## src/rtl/rv32i_fetch_queue_pkg.sv

```systemverilog
// rv32i_fetch_queue_pkg: shared FSM encodings and default boot pc for the fetch queue slice.
package rv32i_fetch_queue_pkg;

    typedef enum logic {
        S_BOOT = 1'b0,
        S_RUN  = 1'b1
    } state_t;

    localparam logic [31:0] DEFAULT_RESET_PC = 32'h0000_0000;

endpackage

```

## src/rtl/rv32i_sync_fifo.sv

```systemverilog
// rv32i_sync_fifo: power-of-two synchronous FIFO with flush; head entry is registered storage.
module rv32i_sync_fifo #(
    parameter  int WIDTH = 64,
    parameter  int DEPTH = 4,
    localparam int AW    = $clog2(DEPTH),
    localparam int CW    = AW + 1
) (
    input  logic             clk_i,
    input  logic             rst_ni,
    input  logic             push,
    input  logic             pop,
    input  logic             flush,
    input  logic [WIDTH-1:0] wdata,
    output logic [WIDTH-1:0] rdata,
    output logic [CW-1:0]    count
);

    logic [WIDTH-1:0] mem [DEPTH];
    logic [AW-1:0]    wptr, rptr;
    logic             do_push, do_pop;

    // Flush overrides both push and pop; popping an empty queue is a no-op.
    assign do_push = push & ~flush;
    assign do_pop  = pop & ~flush & (count != '0);
    assign rdata   = mem[rptr];

    always_ff @(posedge clk_i or negedge rst_ni) begin
        if (!rst_ni) begin
            wptr  <= '0;
            rptr  <= '0;
            count <= '0;
        end else if (flush) begin
            wptr  <= '0;
            rptr  <= '0;
            count <= '0;
        end else begin
            if (do_push) wptr <= wptr + 1'b1;
            if (do_pop) rptr <= rptr + 1'b1;
            count <= count + CW'(do_push) - CW'(do_pop);
        end
    end

    always_ff @(posedge clk_i) begin
        if (do_push) mem[wptr] <= wdata;
    end

    assert property (@(posedge clk_i) disable iff (!rst_ni) !(do_push && count == CW'(DEPTH)));

endmodule

```

## src/rtl/rv32i_fetch_queue.sv

```systemverilog
// rv32i_fetch_queue: consumer side of the prefetch interface; boot/redirect FSM, credit-based
// fetch issue and a small {pc, instr} FIFO presented to decode via valid/ready.
module rv32i_fetch_queue
    import rv32i_fetch_queue_pkg::*;
#(
    parameter  int              XLEN     = 32,
    parameter  int              ILEN     = 32,
    parameter  int              DEPTH    = 4,
    parameter  logic [XLEN-1:0] RESET_PC = XLEN'(DEFAULT_RESET_PC),
    localparam int              CW       = $clog2(DEPTH) + 1
) (
    input  logic            clk_i,
    input  logic            rst_ni,
    output logic            advance_o,
    output logic            pc_write_o,
    output logic [XLEN-1:0] pc_target_o,
    input  logic [XLEN-1:0] fetch_pc_i,
    input  logic [ILEN-1:0] fetch_instr_i,
    input  logic            redirect_i,
    input  logic [XLEN-1:0] redirect_pc_i,
    output logic            instr_valid_o,
    input  logic            instr_ready_i,
    output logic [ILEN-1:0] instr_o,
    output logic [XLEN-1:0] pc_o,
    output logic [CW-1:0]   count_o
);

    state_t                 state_q, state_d;
    logic                   inflight_q, keep_q;
    logic                   boot, credit, push;
    logic [XLEN+ILEN-1:0]   head;

    assign boot = state_q == S_BOOT;
    // Credit counts in-flight fetches so the queue can never overflow without looking at ready.
    assign credit = ({1'b0, count_o} + (CW + 1)'(inflight_q)) < (CW + 1)'(DEPTH);

    always_comb begin
        state_d     = boot ? S_RUN : state_q;
        pc_write_o  = rst_ni & (boot | redirect_i);
        advance_o   = rst_ni & (boot | redirect_i | credit);
        pc_target_o = (boot & ~redirect_i) ? RESET_PC : redirect_pc_i;
    end

    always_ff @(posedge clk_i or negedge rst_ni) begin
        if (!rst_ni) begin
            state_q    <= S_BOOT;
            inflight_q <= 1'b0;
            keep_q     <= 1'b0;
        end else begin
            state_q    <= state_d;
            inflight_q <= advance_o;
            keep_q     <= advance_o;
        end
    end

    // An arrival coinciding with a redirect belongs to the old stream and is dropped.
    assign push = inflight_q & keep_q & ~redirect_i;

    rv32i_sync_fifo #(
        .WIDTH(XLEN + ILEN),
        .DEPTH(DEPTH)
    ) u_fifo (
        .clk_i (clk_i),
        .rst_ni(rst_ni),
        .push  (push),
        .pop   (instr_ready_i),
        .flush (redirect_i),
        .wdata ({fetch_pc_i, fetch_instr_i}),
        .rdata (head),
        .count (count_o)
    );

    assign instr_valid_o   = count_o != '0;
    assign {pc_o, instr_o} = head;

endmodule

```

## config.mk

```make
export PLATFORM = asap7
export DESIGN_NAME = rv32i_fetch_queue
export DESIGN_NICKNAME = d
export VERILOG_FILES = /design/src/rtl/rv32i_fetch_queue_pkg.sv /design/src/rtl/rv32i_sync_fifo.sv /design/src/rtl/rv32i_fetch_queue.sv
export SDC_FILE = /design/constraint.sdc
export NUM_CORES = 1
export LEC_CHECK = 0
export BUFFER_PORTS_ARGS = -buffer_cell BUFx2_ASAP7_75t_R
export CELL_PAD_IN_SITES_DETAIL_PLACEMENT = 0
export CELL_PAD_IN_SITES_GLOBAL_PLACEMENT = 1
export CORE_MARGIN = 1
export CORE_UTILIZATION = 30
export CORNER = WC
export CTS_BUF_LIST = BUFx8_ASAP7_75t_R
export DETAILED_ROUTE_END_ITERATION = 10
export PLACE_DENSITY = 0.57
export SLEW_MARGIN = 20
export SYNTH_ARGS = -nofsm -noshare
export SYNTH_HDL_FRONTEND = slang
export SYNTH_SLANG_ARGS = --single-unit
```

## constraint.sdc

```tcl
# times in ps, capacitances in fF
create_clock -name clk_i -period 725 [get_ports clk_i]
set_clock_uncertainty 20 [all_clocks]
set_input_delay 72.5 -clock clk_i [delete_from_list [all_inputs] [get_ports clk_i]]
set_output_delay 72.5 -clock clk_i [all_outputs]
set_load 10 [all_outputs]
```

==> results.md, run 1 <==
- DRT iter0 DRCs: around 240
- Dpl hpwl: approximately 2.7 mm
- Cell area after synthesis: 187 um^2
- CP required: 633 ps
- Reg2reg setup slack: 216 ps
- Worst Setup Start Kind: flop
- Clk Latency, worst-skew pair: around 120 ps
- Total Routing Usage GR: 0.0794
- Post-synthesis sequential area ratio: 0.418
- Fraction of registers with async set/reset: 0.0340
- Top cell type's share of synthesized area: 0.400
- WL final: 4.88 mm
- FF+latch area: 78.1 um^2
- Yosys cell types: 29
- Die ar.: 726 um^2
- Fillers: around 3.2k
- Combinational Power Share: 0.443
- Chip width: around 27 um
- Peak Freq: 1510 MHz
- Final setup fails: 0
- CP Capture Point: pc_o[24]
- First-pass GRT wire length: 7.39 mm
- GP Congestion: approximately 0.55
- Crit path largest cell delay: 119 ps
- Initial Util: 0.302
- R2r endpoint: u_fifo.count[2]
- Commonest cells in the netlist: AO21x1, INVx1, DFFHQNx1
- H-tree levels: 2
- Placed insts: 1855
- CTS buffer count: 37
- Post-Synthesis Cells: about 1.6k
- DR DRC count: 0
- Ranking of synthesized cells by area: DFFHQNx1, AO21x1, AND4x1
- Setup CP Type: flop to output port
- M2 Wirelength: 2.19 mm
- Worst hold path class: input pin to flop
- Vias in the first global route: 13.5k
- Critical path arrival: 568 ps
- Clk buf depth: 3
- Area of the multi-input gates: 84.6 um^2
- Cts repair resizes: 0
- Worst R2R Start: u_fifo.count[0]
- Pins Over Slew Limit: 0
- CP Launch Point: u_fifo.rptr[0]
- Slew @ Worst Pin: approximately 240 ps
- Pwr/cell area: 8820 mW/mm^2
- Via density: around 7.0
- Final period utilization: 0.910
- RSZ-0062 raised after global routing: no
- Clk sink count: 265
- Core area: 618 um^2
- Reg clk slew, reported paths: 22 ps
- Routed length on M4: 367 um
- Sw frac: 0.384
- Finished Core Util: 0.351
- CP max-delay cell: DFFASRHQNx1
- Final min period: 660 ps
- Vias: 14.3k
- Input/output buffers: 201
- Avg WL per Cell: around 2.4 um
- Sequential share of power: 0.391
- Critical-path cell list: BUFx6f > NOR2x1 > AO21x1 > AO21x1 > BUFx2
- VDD IR max: 1.73 mV
- Area delta synth->final: 16.1%
- Ant diodes: 0
- Top-count cell post-synth: AO21x1
- Largest net degree at the start of global routing: 85
- Rel. slew slack: 0.239
- CTS tree: built
- Leakage: 2.55 uW
- Yosys top cell by area: DFFHQNx1
- Max FO, Critical Path: 84
- Ys flop type: DFFHQNx1
- Clk pwr share: 0.166
- Layout Cells excl Fill: 2040
- Io pins: 202
- Seq cells post-synth: 265
- Fraction of layout cells with a size suffix above 1: 0.310
- Height of the die: 27.0 um
- Top cell by count, worst path: AO21x1
- Net count reported at finish: ~1.9k
- Placement Rows: 92
- Routed Antenna Nets: 0
- Total gr overflow: 0
- Synth warnings: 1
- Total internal power: 1180 uW
- Setup TNS: 0 ps
- WL M3: 2.20 mm
- Max_cap viols: 0
- Sw power: 735 uW
- Status: finished clean
- Final hold vios: 0
- Syn avg cell area: approximately 0.12 um^2
- Drt pass-1 iters: 4
- Root Buffer: BUFx8
- Cell depth of the worst flop-to-flop path: 8
- Crit path capture type: output port
- Min Hold Slack: 7.58 ps
==> worst min path at each step <==
stage | start | to | slack, ps | depth (start not counted)
6_report | fetch_instr_i[13] | u_fifo.mem[3][13] | 8 | 3
5_1_grt | fetch_instr_i[2] | u_fifo.mem[3][2] | 0.4 | 3
4_1_cts | fetch_pc_i[19] | u_fifo.mem[3][51] | 0.1 | 3
3_5_place_dp | u_fifo.mem[1][29] | u_fifo.mem[1][29] | 57 | 1
3_3_place_gp | u_fifo.mem[1][29] | u_fifo.mem[1][29] | 56 | 1
2_1_floorplan | rst_ni | keep_q | 24 | 0
==> kinds of logic after synthesis <==
family	Yosys count	synth area share
xor gates and xnor gates	3	0.00258
other	1	0.000234
adders and majority gates	1	0.00109
and+or+nand+nor	446	0.220
DFF	265	0.418
AOI/OAI and AO/OA	454	0.229
buffers and inverters	404	0.129
==> flip-flops by register name, indices dropped and copies added, names as in the netlist <==
signal        count
keep_q            1
state_q           1
u_fifo.count      3
u_fifo.mem      256
u_fifo.rptr       2
u_fifo.wptr       2
==> metrics by stage <==
stage          total power, uW  cell area [um^2]  worst slack (ps)
3_3_place_gp              1590               197               188
6_report                  1910               217              64.9
4_1_cts                   1920               215              57.0
3_5_place_dp              1600               198               189
2_1_floorplan             1470               187               206
5_1_grt                   1980               217              39.9
==> placed cells by master (no fill, tap or decap), types with 3 or more instances in the layout <==
master       netlist  final
TIEHIx1            1     10
AND2x2            36     36
INVx2              1      5
BUFx8              0     50
NAND2x1          128    128
OAI21x1            3      3
OA211x2           64     64
OR3x1              3      3
OA21x2            63     63
AOI21x1            6      6
DFFHQNx1         256    256
BUFx3             40     10
NOR2x1            68     68
INVx1            262    269
AND4x1           131    131
INVx3              0      6
DFFASRHQNx1        9      9
AND3x1            70     70
BUFx5              0      7
BUFx2             87    322
AO21x1           318    318
BUFx12f            7      3
OR4x1              4      4
==> power groups by stage <==
stage,Sequential [uW],Combinational [uW],Clock [uW]
finish,747,847,318
global route,758,890,337
CTS,748,850,325
detailed placement,760,838,0
global placement,760,835,0
floorplan,748,724,0
==> critical path: cells and delay by family (launching register included) <==
kind	cells	cell delay [ps]
DFF	1	119
and+or+nand+nor	1	53
AOI/OAI and AO/OA	2	77
buffers and inverters	2	153
==> cell type report <==
class | count | share of cell area
Timing Repair Buffer | 347 | 0.125
Clock inverter | 17 | 0.00424
Sequential cell | 265 | 0.360
Multi-Input combinational cell | 904 | 0.390
Clock buffer | 50 | 0.0403
Tap cell | 184 | 0.0247
Tie cell | 10 | 0.00202
Inverter | 263 | 0.0534
==> metal layers <==
metal,part of all wire,GRT usage,up-vias
M2,0.45,0.195,7852
M1,-,-,5710
M3,0.45,0.151,616
M7,0,0,-
M6,0,0,0
M5,0.025,0.0171,0
M4,0.075,0.0255,129
==> what timing repair did <==
action	4_1_cts	5_1_grt
endpoints found under the hold margin	258	12
setup buffers	0	0
hold buffers	102	12
Power figures use the tool's default switching activity.
==> inputs of run 2 (changes only) <==
CELL_PAD_IN_SITES_DETAIL_PLACEMENT = 1   (was 0)
PLACE_DENSITY = 0.56   (was 0.57)
SETUP_SLACK_MARGIN = 40.0   (was unset)
SYNTH_HIERARCHICAL = 1   (was unset)
SYNTH_MINIMUM_KEEP_SIZE = 0   (was unset)
==> results.md, run 2 <==
- Largest family of logic cells by synthesized area: simple AND/OR/NAND/NOR gates
- RSZ-0062 raised after global routing: no
- H-tree levels: 2 (unchanged)
- Largest net degree at the start of global routing: 117 (+38%)
- Crit path largest cell delay: 92 ps (-27 ps)
- Final setup fails: 0 (unchanged)
- GRT busiest layer: M2
- FF+latch area: 78.1 um^2 (unchanged)
- Top cell by count, worst path: BUFx2
- Initial Util: 0.303 (+0.00113)
- Core area: 662 um^2 (+7.1%)
- Commonest cells in the netlist: INVx1, DFFHQNx1, AO21x1
- M2 GRT Util: 0.213 (+0.0177)
- Sequential share of power: 0.385 (-0.006)
- Vias: 15.7k (+9.5%)
- Combinational Power Share: 0.452 (+0.009)
- Sw power: 642 uW (-13%)
- Rel. slew slack: 0.184 (-0.0552)
- Dpl hpwl: 3.26 mm (+22%)
- Net count reported at finish: 1829 (-5.2%)
- DR DRC count: 0 (unchanged)
- Routed Antenna Nets: 0 (unchanged)
- Most frequent cells in the layout: INVx1, DFFHQNx1, BUFx2
- Xor-xnor portion of the synthesized cell area: 0.00400 (+0.00142)
- Die ar.: 777 um^2 (+6.9%)
- Area of the multi-input gates: 93.3 um^2 (+10%)
- Post-synthesis sequential area ratio: 0.389 (-0.0291)
- Status: finished clean
- Slew @ Worst Pin: 261 ps (+17.7 ps)
- Ant diodes: 0 (unchanged)
- Clk buf depth: 3 (unchanged)
- GP Congestion: 0.531 (-4.1%)
- CP required: 633 ps (about the same)
- Yosys top cell by area: DFFHQNx1
- Top-count cell post-synth: INVx1
- Setup CP Type: flop to output port
- Worst hold path class: input pin to flop
- Via density: 7.90 (+13%)
- Largest registers: u_fifo/mem x256, u_fifo/count x3
- Total gr overflow: 0 (unchanged)
- M4 usage: 0.0230 (-0.00246)
- Final hold vios: 0 (unchanged)
- Total internal power: 988 uW (-16%)
- Chip width: 27.9 um (+3.4%)
- Area delta synth->final: 8.76%
- Peak Freq: 1500 MHz (-0.72%)
- Fraction of layout cells with a size suffix above 1: 0.332 (+0.0217)
- Largest reg by FF count: u_fifo/mem
- Pwr/cell area: 7480 mW/mm^2 (-15%)
- Adder and majority gate portion of the synthesized area: 0.00102 (-0.0000760)
- Setup TNS: 0 ps (unchanged)
- Setup Fix Bufs, Post-CTS: 0 (unchanged)
- First-pass GRT wire length: 8.49 mm (+15%)
- Input/output buffers: 201 (unchanged)
- Yosys cell types: 33 (+14%)
- Final period utilization: 0.917 (+0.00661)
- Height of the die: 27.9 um (+3.4%)
- Leakage: 2.64 uW (+3.2%)
- Reg clk slew, reported paths: 23 ps (about the same)
- Max reg flops: 256 (unchanged)
- Placement Rows: 95 (+3.3%)
- Critical-path cell list: BUFx2 > BUFx5 > NAND2x1 > OA211x2 > AO21x1 > BUFx2
- DRT iter0 DRCs: 370 (+56%)
- Fraction of registers with async set/reset: 0.0340 (unchanged)
- Final min period: 665 ps (+4.79 ps)
- Simple logic cell fraction of the synthesized area: 0.238 (+0.0180)
- Synth warnings: 33 (+32)
- Ranking of synthesized cells by area: DFFHQNx1, AND5x1, AO21x1
- Avg WL per Cell: 2.93 um (+22%)
- CP max-delay cell: DFFASRHQNx1
- WL final: 5.80 mm (+19%)
- Ys flop type: DFFHQNx1
- CTS buffer count: 36 (-2.7%)
- Drt pass-1 iters: 4 (unchanged)
- Fin area: 218 um^2 (+0.69%)
- Fillers: 3871 (+23%)
- Root Buffer: BUFx8
- VDD IR max: 2.01 mV (+16%)
- Pins Over Slew Limit: 0 (unchanged)
- Most common cell after layout, fill and taps aside: INVx1
- Clk Latency, worst-skew pair: 116 ps (about the same)
- Critical path arrival: 572 ps (+5 ps)
- Seq cells post-synth: 265 (unchanged)
- Clk pwr share: 0.163 (-0.003)
- CTS tree: built
- Crit path capture type: output port
- Worst Setup Start Kind: flop
- Max FO, Critical Path: 60 (-29%)
- Post-Synthesis Cells: 1623 (+3.1%)
- Top cell type's share of synthesized area: 0.372 (-0.0278)
- Dpl cell area: 209 um^2 (+5.6%)
- M3 Resource Use GR: 0.168 (+0.0171)
- Total Routing Usage GR: 0.0872 (+0.00783)
- Vias in the first global route: 14.5k (+7.0%)
- Sw frac: 0.393 (+0.00927)
- Compound-Gate Fraction of Synth Area: 0.221 (-0.00764)
- Syn avg cell area: 0.124 um^2 (+4.2%)
- Cell area after synthesis: 201 um^2 (+7.5%)
- Io pins: 202 (unchanged)
- Clk sink count: 265 (unchanged)
- Max_cap viols: 0 (unchanged)
## run 2: changes by cell type in the layout (fill, tap and decap cells not counted), sizes merged, moves of 2 or more
cell	delta
AND4	-130
OA21	+2
XNOR2	+3
AND5	+190
NAND2	-62
OA211	+2
OAI21	-2
INV	+3
AND3	-66
NOR2	-2
BUF	-111
AOI21	-3
OR5	+63
## run 2: final cells by class
cell class / count / area share
Multi-Input combinational cell: 900 / 0.427
Sequential cell: 265 / 0.358
Timing Repair Buffer: 248 / 0.0932
Inverter: 267 / 0.0544
Tap cell: 238 / 0.0318
Clock buffer: 38 / 0.0305
Clock inverter: 16 / 0.00334
Tie cell: 10 / 0.00200
## run 2: power by group through the flow
stage / Clock, uW / Combinational [uW] / Sequential (uW)
floorplan: 0 / 627 / 635
global placement: 0 / 732 / 641
detailed placement: 0 / 735 / 642
CTS: 270 / 739 / 630
global route: 283 / 771 / 636
finish: 266 / 738 / 629
## run 2: worst max-delay path, delay by kind of cell (launching register included)
family / cells / cell delay, ps
flops: 1 / 92
compound gates: 2 / 102
simple gates: 1 / 28
buf+inv: 3 / 196
## run 2: routing by layer
metal	vias up	wire length (um)	share of wire
M7	-	0	0
M6	0	0	0
M5	0	212	0.037
M4	187	428	0.074
M3	775	2680	0.46
M2	8767	2490	0.43
M1	5933	-	-
## run 2: metrics by stage
step	util	hold WS, ps	instances	setup slack, ps	power, uW
final	0.330	7.89	1982	60.1	1630
after global routing	0.330	0.591	1982	41.8	1690
after CTS	0.327	0.610	1973	56.5	1640
after detailed placement	0.315	60.0	1915	115	1380
after global placement	0.315	57.3	1912	125	1370
after floorplan	-	24.3	1631	192	1260
## run 2: logic make-up (layout without fill, tap and decap cells)
family                     after synthesis  after routing
xor gates and xnor gates                 5              5
DFF                                    265            265
other                                    2             10
buffers and inverters                  456            569
adders and majority gates                1              1
and+or+nand+nor                        439            439
AOI/OAI and AO/OA                      455            455
## run 2: path summary, 6_finish.rpt
kind | from | to | slack, ps | cells after the start
max in group asynchronous | rst_ni | u_fifo/rptr[0] | 640 | 4
min in group asynchronous | rst_ni | u_fifo/wptr[0] | 18 | 4
worst min register to register | u_fifo/mem[1][40] | u_fifo/mem[1][40] | 59 | 1
worst max register to register | keep_q | u_fifo/mem[0][3] | 168 | 5
worst max-delay path | u_fifo/rptr[0] | instr_o[8] | 60 | 6
worst min-delay path | fetch_instr_i[17] | u_fifo/mem[2][17] | 8 | 3
## run 2: what timing repair did
item | in CTS | in global routing
hold buffers | 4 | 3
hold endpoints to repair | 11 | 3
endpoints found under the setup margin | 0 | 5
resized for setup | 0 | 1
==> inputs of run 3 (changes only) <==
CORE_UTILIZATION = 51   (was 30)
PLACE_DENSITY = 0.87   (was 0.56)
==> results.md, run 3 (synthesized netlist as in run 2, its figures left out) <==
- Worst Setup Start Kind: flop
- Clk buf depth: 3 (unchanged)
- Top cell by count, worst path: BUFx6f
- First-pass GRT wire length: 7.77 mm (-8.5%)
- Avg WL per Cell: 2.68 um (-8.4%)
- Input/output buffers: 201 (unchanged)
- Fraction of layout cells with a size suffix above 1: 0.332 (about the same)
- Dpl hpwl: 2.95 mm (-9.7%)
- Height of the die: 21.8 um (-22%)
- CP Capture Point: instr_o[15]
- Io pins: 202 (unchanged)
- Initial Util: 0.515 (+0.212)
- Placement Rows: 73 (-23%)
- Pins Over Slew Limit: 0 (unchanged)
- Post-Place Setup Slack: 122 ps (+7.56 ps)
- Max reg flops: 256 (unchanged)
- Fin area: 217 um^2 (-0.81%)
- Chip width: 21.8 um (-22%)
- Net count reported at finish: 1824 (-0.27%)
- Crit path largest cell delay: 98 ps (+6 ps)
- Routed Antenna Nets: 0 (unchanged)
- CP required: 633 ps (about the same)
- Most frequent cells in the layout: INVx1, DFFHQNx1, BUFx2
- CTS tree: built
- H-tree levels: 2 (unchanged)
- Critical-path cell list: BUFx6f > BUFx6f > NAND2x1 > OA211x2 > AO21x1 > BUFx2
- VDD IR max: 2.71 mV (+34%)
- R2r endpoint: u_fifo/mem[0][27]
- Final setup fails: 0 (unchanged)
- Drt pass-1 iters: 4 (unchanged)
- Cts repair resizes: 0 (unchanged)
- WL final: 5.07 mm (-13%)
- Largest registers: u_fifo/mem x256, u_fifo/count x3
- RSZ-0062 raised after global routing: no
- Rel. slew slack: 0.248 (+0.0634)
- Final min period: 615 ps (-49.6 ps)
- Slew @ Worst Pin: 241 ps (-20.3 ps)
- Reg clk slew, reported paths: 23 ps (about the same)
- CP Launch Point: u_fifo/rptr[0]
- GP Congestion: 0.540 (+1.7%)
- Critical path arrival: 523 ps (-50 ps)
- Crit path capture type: output port
- Final period utilization: 0.849 (-0.0684)
- Setup TNS: 0 ps (unchanged)
- Largest reg by FF count: u_fifo/mem
- Status: finished clean
- Largest net degree at the start of global routing: 132 (+13%)
- DRT iter0 DRCs: 470 (+27%)
- Ant diodes: 0 (unchanged)
- Fin worst setup slack: 110 ps (+49.6 ps)
- Max layer used: M5
- Clk Latency, worst-skew pair: 114 ps (-3 ps)
- Reg2reg setup slack: 181 ps (+13 ps)
- Core area: 390 um^2 (-41%)
- Via density: 8.43 (+6.7%)
- M2 Wirelength: 1.88 mm (-24%)
- Vias in the first global route: 15.0k (+3.5%)
- Vias: 15.9k (+1.7%)
- Die ar.: 477 um^2 (-39%)
- Total Routing Usage GR: 0.123 (+0.0354)
- CTS buffer count: 35 (-2.8%)
- CP max-delay cell: DFFASRHQNx1
- Area delta synth->final: 7.87%
- Clk sink count: 265 (unchanged)
- Setup CP Type: flop to output port
- WL M3: 2.48 mm (-7.4%)
- Leakage: 2.65 uW (+0.53%)
- Total gr overflow: 0 (unchanged)
- Tot Pwr: 1650 uW (+1.1%)
- Peak Freq: 1630 MHz (+8.1%)
- Max FO, Critical Path: 54 (-10%)
- Max_cap viols: 0 (unchanged)
- DR DRC count: 0 (unchanged)
- Root Buffer: BUFx8
- Pwr/cell area: 7630 mW/mm^2 (+1.9%)
- Worst hold path class: input pin to flop
- Cell depth of the worst flop-to-flop path: 4 (-1)
- Final hold vios: 0 (unchanged)
- Routed length on M4: 523 um (+22%)
- Dpl cell area: 206 um^2 (-1.2%)
- Most common cell after layout, fill and taps aside: INVx1
- Fillers: 2812 (-27%)
- Worst R2R Start: u_fifo/wptr[0]
==> run 3: cell types whose count changed in the layout (fill, tap and decap cells not counted) <==
cell,delta
INVx2,-1
INVx1,-1
BUFx2,-5
BUFx12f,-1
BUFx10,+1
BUFx12,-1
BUFx8,+5
BUFx3,-3
BUFx16f,+2
BUFx6f,+2
BUFx5,+1
==> run 3: critical path: cells and delay by family, from the launching register on <==
family          cells  cell delay [ps]
buf+inv             3              168
simple gates        1               25
flops               1               98
compound gates      2               95
==> run 3: per-stage QoR <==
step | std cells | utilization | hold WS (ps)
2_1_floorplan | 1631 | - | 24.3
3_3_place_gp | 1818 | 0.528 | 57.3
3_5_place_dp | 1822 | 0.530 | 58.4
4_1_cts | 1883 | 0.551 | 6.42
5_1_grt | 1889 | 0.556 | 4.62
6_report | 1889 | 0.556 | 9.55
==> run 3: how the worst min path moves through the flow <==
stage | start | to | slack [ps] | cells past startpoint
4_1_cts | fetch_pc_i[6] | u_fifo/mem[2][38] | 6 | 3
2_1_floorplan | rst_ni | keep_q | 24 | 0
3_3_place_gp | u_fifo/mem[1][40] | u_fifo/mem[1][40] | 57 | 1
3_5_place_dp | u_fifo/mem[1][40] | u_fifo/mem[1][40] | 58 | 1
5_1_grt | fetch_pc_i[7] | u_fifo/mem[0][39] | 5 | 3
6_report | fetch_pc_i[7] | u_fifo/mem[0][39] | 10 | 3
==> run 3: final cells by class <==
class                   count  area (um^2)  share of cell area
clock buffers              43         7.52              0.0347
clock inverters            14        0.627             0.00290
inverters                 267         11.9              0.0549
multi-input cells         900         93.3               0.431
flip-flops and latches    265         78.1               0.361
well taps                 146         4.26              0.0197
tie cells                  10        0.437             0.00202
repair buffers            244         20.5              0.0945
==> run 3: where the power goes <==
part / switching, uW / internal, uW / total, uW
logic: 456 / 283 / 741
registers: 63.9 / 566 / 631
clock network: 120 / 159 / 280
total: 640 / 1010 / 1650
==> run 3: what timing repair did <==
action,CTS,global route
endpoints found under the setup margin,0,0
setup buffers,0,0
hold buffers,4,0
endpoints found under the hold margin,10,0
==> run 3: metal layers <==
layer  vias up  global-route usage
M4         206              0.0301
M7           -                   0
M2        8625               0.289
M6           0                   0
M5           0              0.0296
M3        1171               0.248
M1        5927                   -
